## config.mk

```make
export PLATFORM = asap7
export DESIGN_NAME = alu_control_circuit_flat
export DESIGN_NICKNAME = d
export VERILOG_FILES = /design/src/rtl/alu_pkg.sv /design/src/rtl/alu_control_circuit_if.sv /design/src/rtl/alu_ctrl_decode.sv /design/src/rtl/alu_control_circuit.sv /design/src/flat_wrapper.sv
export SDC_FILE = /design/constraint.sdc
export NUM_CORES = 1
export LEC_CHECK = 0
export BUFFER_PORTS_ARGS = -buffer_cell BUFx2_ASAP7_75t_R
export CORE_AREA = 0.5 0.5 4.6 4.8
export CORNER = WC
export CTS_CLUSTER_DIAMETER = 20
export DETAILED_ROUTE_END_ITERATION = 16
export DIE_AREA = 0 0 5.1 5.3
export GPL_ROUTABILITY_DRIVEN = 0
export SYNTH_ARGS = -nofsm -noshare
export SYNTH_HDL_FRONTEND = slang
export SYNTH_SLANG_ARGS = --single-unit
```

## constraint.sdc

```tcl
# times in ps, capacitances in fF
create_clock -name clk -period 190 [get_ports clk]
set_clock_uncertainty 20 [all_clocks]
set_input_delay 38 -clock clk [delete_from_list [all_inputs] [get_ports clk]]
set_output_delay 38 -clock clk [all_outputs]
set_load 2 [all_outputs]
```

## src/rtl/alu_pkg.sv

```systemverilog
// ALU control shared definitions.
// Operation classes, ALU selects and R-type funct codes.
package alu_pkg;

    localparam logic [1:0] ALUOPT_MEM = 2'b00;
    localparam logic [1:0] ALUOPT_BR  = 2'b01;
    localparam logic [1:0] ALUOPT_R   = 2'b10;
    localparam logic [1:0] ALUOPT_RSV = 2'b11;

    localparam logic [1:0] ALU_ADD = 2'b00;
    localparam logic [1:0] ALU_SUB = 2'b01;
    localparam logic [1:0] ALU_AND = 2'b10;
    localparam logic [1:0] ALU_OR  = 2'b11;

    localparam logic [4:0] FUNCT_ADD = 5'b00000;
    localparam logic [4:0] FUNCT_SUB = 5'b00001;
    localparam logic [4:0] FUNCT_AND = 5'b00010;
    localparam logic [4:0] FUNCT_OR  = 5'b00011;

    typedef struct packed {
        logic [1:0] sel;
        logic       illegal;
    } dec_t;

endpackage

```

## src/rtl/alu_control_circuit_if.sv

```systemverilog
// ALU control request/response bundle.
// Master drives the decode request, slave returns the select.
interface alu_control_circuit_if;

    logic [4:0] funct;
    logic [1:0] ALUopt;
    logic       in_valid;
    logic [1:0] ALUctrlsignal;
    logic       illegal;
    logic       out_valid;

    modport master (
        output funct, ALUopt, in_valid,
        input  ALUctrlsignal, illegal, out_valid
    );

    modport slave (
        input  funct, ALUopt, in_valid,
        output ALUctrlsignal, illegal, out_valid
    );

endinterface

```

## src/rtl/alu_ctrl_decode.sv

```systemverilog
// Combinational ALU control decode.
// Unknown or undefined encodings fall back to ADD, flagged illegal.
module alu_ctrl_decode
    import alu_pkg::*;
(
    input  logic [4:0] funct,
    input  logic [1:0] ALUopt,
    output dec_t       dec
);

    // Safe default first so every unmatched path lands on ADD/illegal.
    always_comb begin
        dec.sel     = ALU_ADD;
        dec.illegal = 1'b1;
        unique case (1'b1)
            (ALUopt == ALUOPT_MEM): begin
                dec.sel     = ALU_ADD;
                dec.illegal = 1'b0;
            end
            (ALUopt == ALUOPT_BR): begin
                dec.sel     = ALU_SUB;
                dec.illegal = 1'b0;
            end
            (ALUopt == ALUOPT_R): begin
                if (funct[4:2] == 3'b000) begin
                    dec.sel     = funct[1:0];
                    dec.illegal = 1'b0;
                end
            end
            default: begin
                dec.sel     = ALU_ADD;
                dec.illegal = 1'b1;
            end
        endcase
    end

endmodule

```

## src/rtl/alu_control_circuit.sv

```systemverilog
// Registered ALU control decoder.
// One-cycle latency; outputs hold while no input is accepted.
module alu_control_circuit
    import alu_pkg::*;
(
    input  logic                        clk,
    input  logic                        rst_n,
    alu_control_circuit_if.slave        bus
);

    dec_t dec;

    alu_ctrl_decode u_dec (
        .funct  (bus.funct),
        .ALUopt (bus.ALUopt),
        .dec    (dec)
    );

    // Capture decode on accepted inputs; out_valid pulses per accept.
    always_ff @(posedge clk or negedge rst_n) begin
        if (!rst_n) begin
            bus.ALUctrlsignal <= ALU_ADD;
            bus.illegal       <= 1'b0;
            bus.out_valid     <= 1'b0;
        end else begin
            bus.out_valid <= bus.in_valid;
            if (bus.in_valid) begin
                bus.ALUctrlsignal <= dec.sel;
                bus.illegal       <= dec.illegal;
            end
        end
    end

endmodule

```

## src/flat_wrapper.sv

```systemverilog
// flat-port wrapper written by rule: the top's interface ports become plain ports
module alu_control_circuit_flat import alu_pkg::*;
  (clk, rst_n, bus_funct, bus_ALUopt, bus_in_valid, bus_ALUctrlsignal, bus_illegal, bus_out_valid);
  alu_control_circuit_if bus_i ();
  input  logic clk;
  input  logic rst_n;
  input wire logic [$bits(bus_i.funct)-1:0] bus_funct;
  input wire logic [$bits(bus_i.ALUopt)-1:0] bus_ALUopt;
  input wire logic [$bits(bus_i.in_valid)-1:0] bus_in_valid;
  output wire logic [$bits(bus_i.ALUctrlsignal)-1:0] bus_ALUctrlsignal;
  output wire logic [$bits(bus_i.illegal)-1:0] bus_illegal;
  output wire logic [$bits(bus_i.out_valid)-1:0] bus_out_valid;
  assign bus_i.funct = bus_funct;
  assign bus_i.ALUopt = bus_ALUopt;
  assign bus_i.in_valid = bus_in_valid;
  assign bus_ALUctrlsignal = bus_i.ALUctrlsignal;
  assign bus_illegal = bus_i.illegal;
  assign bus_out_valid = bus_i.out_valid;
  alu_control_circuit u_core (.clk(clk), .rst_n(rst_n), .bus(bus_i));
endmodule
```

# After elaboration in Yosys (flattened, before gate mapping)
# Index checks and enable logic that the tools add are counted.
# word_totals
latch_bits	0
output_inout_bits	4
n_memories	0
ram_bits	0
regBits	4
mem_bits_ro	0
wordCells	9
# op_classes
bitwise_logic	0
div_mod_pow	0
n_eq_ne	2
n_shift	0
addsub	0
mux	2
n_lt_le_gt_ge	0
multipliers	0
n_reduce_logical	2
# op_table
cell	count
$pmux 3 s3	1
$logic_not 3->1	1
$mux 3	1
$eq 2x1->1 const B	1
$eq 2x2->1 const B	1
$logic_not 2->1	1

# Longest topological paths before layout
# depth
depth_word	3
mapped_depth	3
depth_no_buf	3

# Hierarchy
# A second synthesis with hierarchy kept.
# unflattened
hier_cells	23
area_unflattened_um2	3.018
# by_module_without_submodules
mod	area_per_inst_um2	seq_area_each_um2	cells_each	instances
alu_control_circuit	2.362	1.516	16	1
alu_ctrl_decode	0.656	0.000	7	1

# Worst setup path after synthesis
# OpenSTA, ideal clock, no wires.
# synth_timing
path_kind	in2reg
start	input bus_funct[2]
end	register u_core.bus.ALUctrlsignal[0] (netlist name)
path_slack_ps	-22.8
path_stages	3
arrival_time_ps	158.7
required_time_ps	135.9
cell_sequence	OR4x1 NOR2x1 OA22x2
# synth_via
elab_chain_cells	3
# synth_lines
element	line	source
start, declared	flat_wrapper.sv:7	input wire logic [$bits(bus_i.funct)-1:0] bus_funct;
$logic_not 3->1	alu_ctrl_decode.sv:25	if (funct[4:2] == 3'b000) begin
$mux 3	alu_ctrl_decode.sv:25	
$pmux 3 s3	alu_ctrl_decode.sv:15	unique case (1'b1)
# No other way between the ends.
# A chain may end at the register's enable or synchronous reset.

# Worst setup path in the final report
# layout_timing
start	register u_core.bus.ALUctrlsignal[1] (netlist name)
end	output bus_ALUctrlsignal[1]
# layout_rtl
element	line	source
end, declared	flat_wrapper.sv:10	output wire logic [$bits(bus_i.ALUctrlsignal)-1:0] bus_ALUctrlsignal;
# No word-level cell between the ends.

==> results.yml <==
routing:
  postRouteAntennaNets: 0
  vias_per_cell: 3.29
  drtPass1Iterations: 2
  routed_wl_um: 54
  route.vias.total: 257
  wl_per_cell_um: 0.692
  drc: 0
  drt_iter0_drc: 1
floorplan:
  core_area_um2: 16.4
  die_w_um: 5.10
  num_rows: 15
  die-area_um2: 27.0
  ios: 14
  start_util_pct: 17.1
  fp.dieH_um: 5.30
worst_setup_path:
  crit_buf_inv: 2
  cp-startpoint: "u_core.bus.ALUctrlsignal[1]$_DFFE_PN0P_"
  cp.arrival_ps: 187
  startpoint_type: "flip-flop"
  crit_fanout: 2
  crit_path_top_delay_cell: "DFFASRHQNx1"
  critPathCaptureType: "output port"
  path_delay_family: "flip-flops"
  reg2reg_from: "u_core.bus.ALUctrlsignal[1]$_DFFE_PN0P_"
  crit_path_max_incr_delay_ps: 89
  worstPathRequired_ps: 132
  worst-setup-path-type: "reg -> out"
  worstPathCellList: "INVx1 > BUFx3"
status:
  status: "finished, violations left"
  violations: "setup timing"
logic_synthesis:
  syn_area_um2: 2.80
  synth.distinct_cells: 11
  ys_warn_count: 1
  synth_seq_cells: 4
  synth_cells: 21
  ys_seq_area_share_pct: 54.2
  avgSynthCellArea_um2: 0.133
placement:
  post-place-ws_ps: -54.2
  port_buffers: 13
  hpwl_um: 46.9
  placed_cells: 70
clock_tree:
  clock_sinks: 4
  cts_tree: "done"
  cts_buffers: 3
  htree_levels: 1
  clockBufferDepth: 2
  cts-root-buf: "BUFx2"
  path_clk_slew_ps: 15
  clkLatencyLatePin_ps: 50
global_route:
  top_usage_layer: "M3"
  grt-ovfl-total: 0
  grtUsagem4_pct: 2.12
  grt_pass1_wl_um: 98
  grtUsageTotal_pct: 3.41
  m3_usage_pct: 5.75
  first_global_vias: 270
  grt_max_degree: 5
  m2_usage_pct: 5.73
worst_hold_path:
  hold_path.class: "in -> async"
power_and_ir_drop:
  power.leakage_uw: 0.0520
  p_total_uw: 48.4
  vdd_ir_drop_max_mv: 1.51
  power_density_nw_per_um2: 8550
final_layout:
  finalNetCount: 60
  antenna_cells: 0
  drive_gt1_share_pct: 54.2
  final_core_util_pct: 34.5
  final_cell_count_no_fill: 78
  final_common_cell: "BUFx2"
  final_cell_mix: "BUFx2, INVx1, BUFx3"
  area_growth_pct: 102
run:
  maxCapViolCount: 0
sta:
  worstMarginPinSlew_ps: 45.2
  hold_violations: 0
  drv_slew: 0
  fmax_mhz: 4080
  finalCriticalPeriod_ps: 245
  rsz0062_at_grt: "yes"
  relSlewSlack_pct: 85.9
  setup_viol: 7
  finalCritPeriodShare_pct: 129
  fin_ws_ps: -54.9
  tns_ps: -282
==> state kept, by name, indices dropped and copies added, names as in the netlist <==
name / count
u_core.bus.ALUctrlsignal: 2
u_core.bus.out_valid: 1
u_core.bus.illegal: 1
==> area by class of cell <==
type                    count  area [um^2]
fillers                    92         10.7
repair buffers             21         1.63
flip-flops and latches      4         1.52
multi-input cells           9        0.933
well taps                  30        0.875
inverters                   7        0.306
clock buffers               3        0.219
tie cells                   4        0.175
==> routing by layer <==
metal / up-vias / wire (um)
M1: 115 / -
M2: 120 / 20
M3: 17 / 22
M4: 5 / 7
M5: 0 / 4
M6: 0 / 0
M7: - / 0
==> Yosys cell counts, drive strengths merged <==
master     instances  share of area, %
INV                7                11
DFFASRHQN          4                54
AND3               2               6.3
AO21               2               6.8
NAND2              1               3.1
NOR2               1               3.1
OA22               1               5.2
OAI22              1               5.2
OR4                1               3.6
TIEHI              1               1.6
==> worst min-delay path: cells and delay by family <==
kind                   cells  cell delay (ps)
buffers and inverters      3               73
==> stage by stage <==
stage	hold slack, ps	cell area (um^2)
finish	6.79	5.66
global route	7.23	5.66
CTS	6.40	5.66
detailed placement	14.3	4.97
global placement	14.3	4.97
floorplan	-10.2	2.93
==> what timing repair did <==
item | in CTS | in global routing
hold buffers | 2 | 0
hold endpoints to repair | 4 | 0
setup endpoints to repair | 6 | 7
gates resized for setup | 7 | 0
setup buffers | 3 | 0
pin swaps | 1 | 0
==> cell families after synthesis <==
group	count (synthesis)	share of synthesized area (%)
flops	4	54.2
buf+inv	7	10.9
compound gates	4	17.2
other cells	1	1.56
simple gates	5	16.1
==> path summary, 6_finish.rpt <==
path / endpoint / slack, ps / cells after the start
setup / recovery: bus_ALUctrlsignal[1] / -55 / 2
hold / removal: u_core.bus.illegal$_DFFE_PN0P_ / 7 / 3
setup reg to reg: u_core.bus.ALUctrlsignal[1]$_DFFE_PN0P_ / -33 / 3
hold reg to reg: u_core.bus.ALUctrlsignal[1]$_DFFE_PN0P_ / 103 / 3
max in group asynchronous: u_core.bus.ALUctrlsignal[1]$_DFFE_PN0P_ / 127 / 3
min in group clk: u_core.bus.out_valid$_DFF_PN0_ / 10 / 2
==> where the power goes <==
part	switching [uW]	internal, uW
combinational	5.23	7.32
sequential	0.323	15.8
clock	7.26	12.3
total	12.8	35.5
No activity file was read; power rests on OpenSTA's default activity.
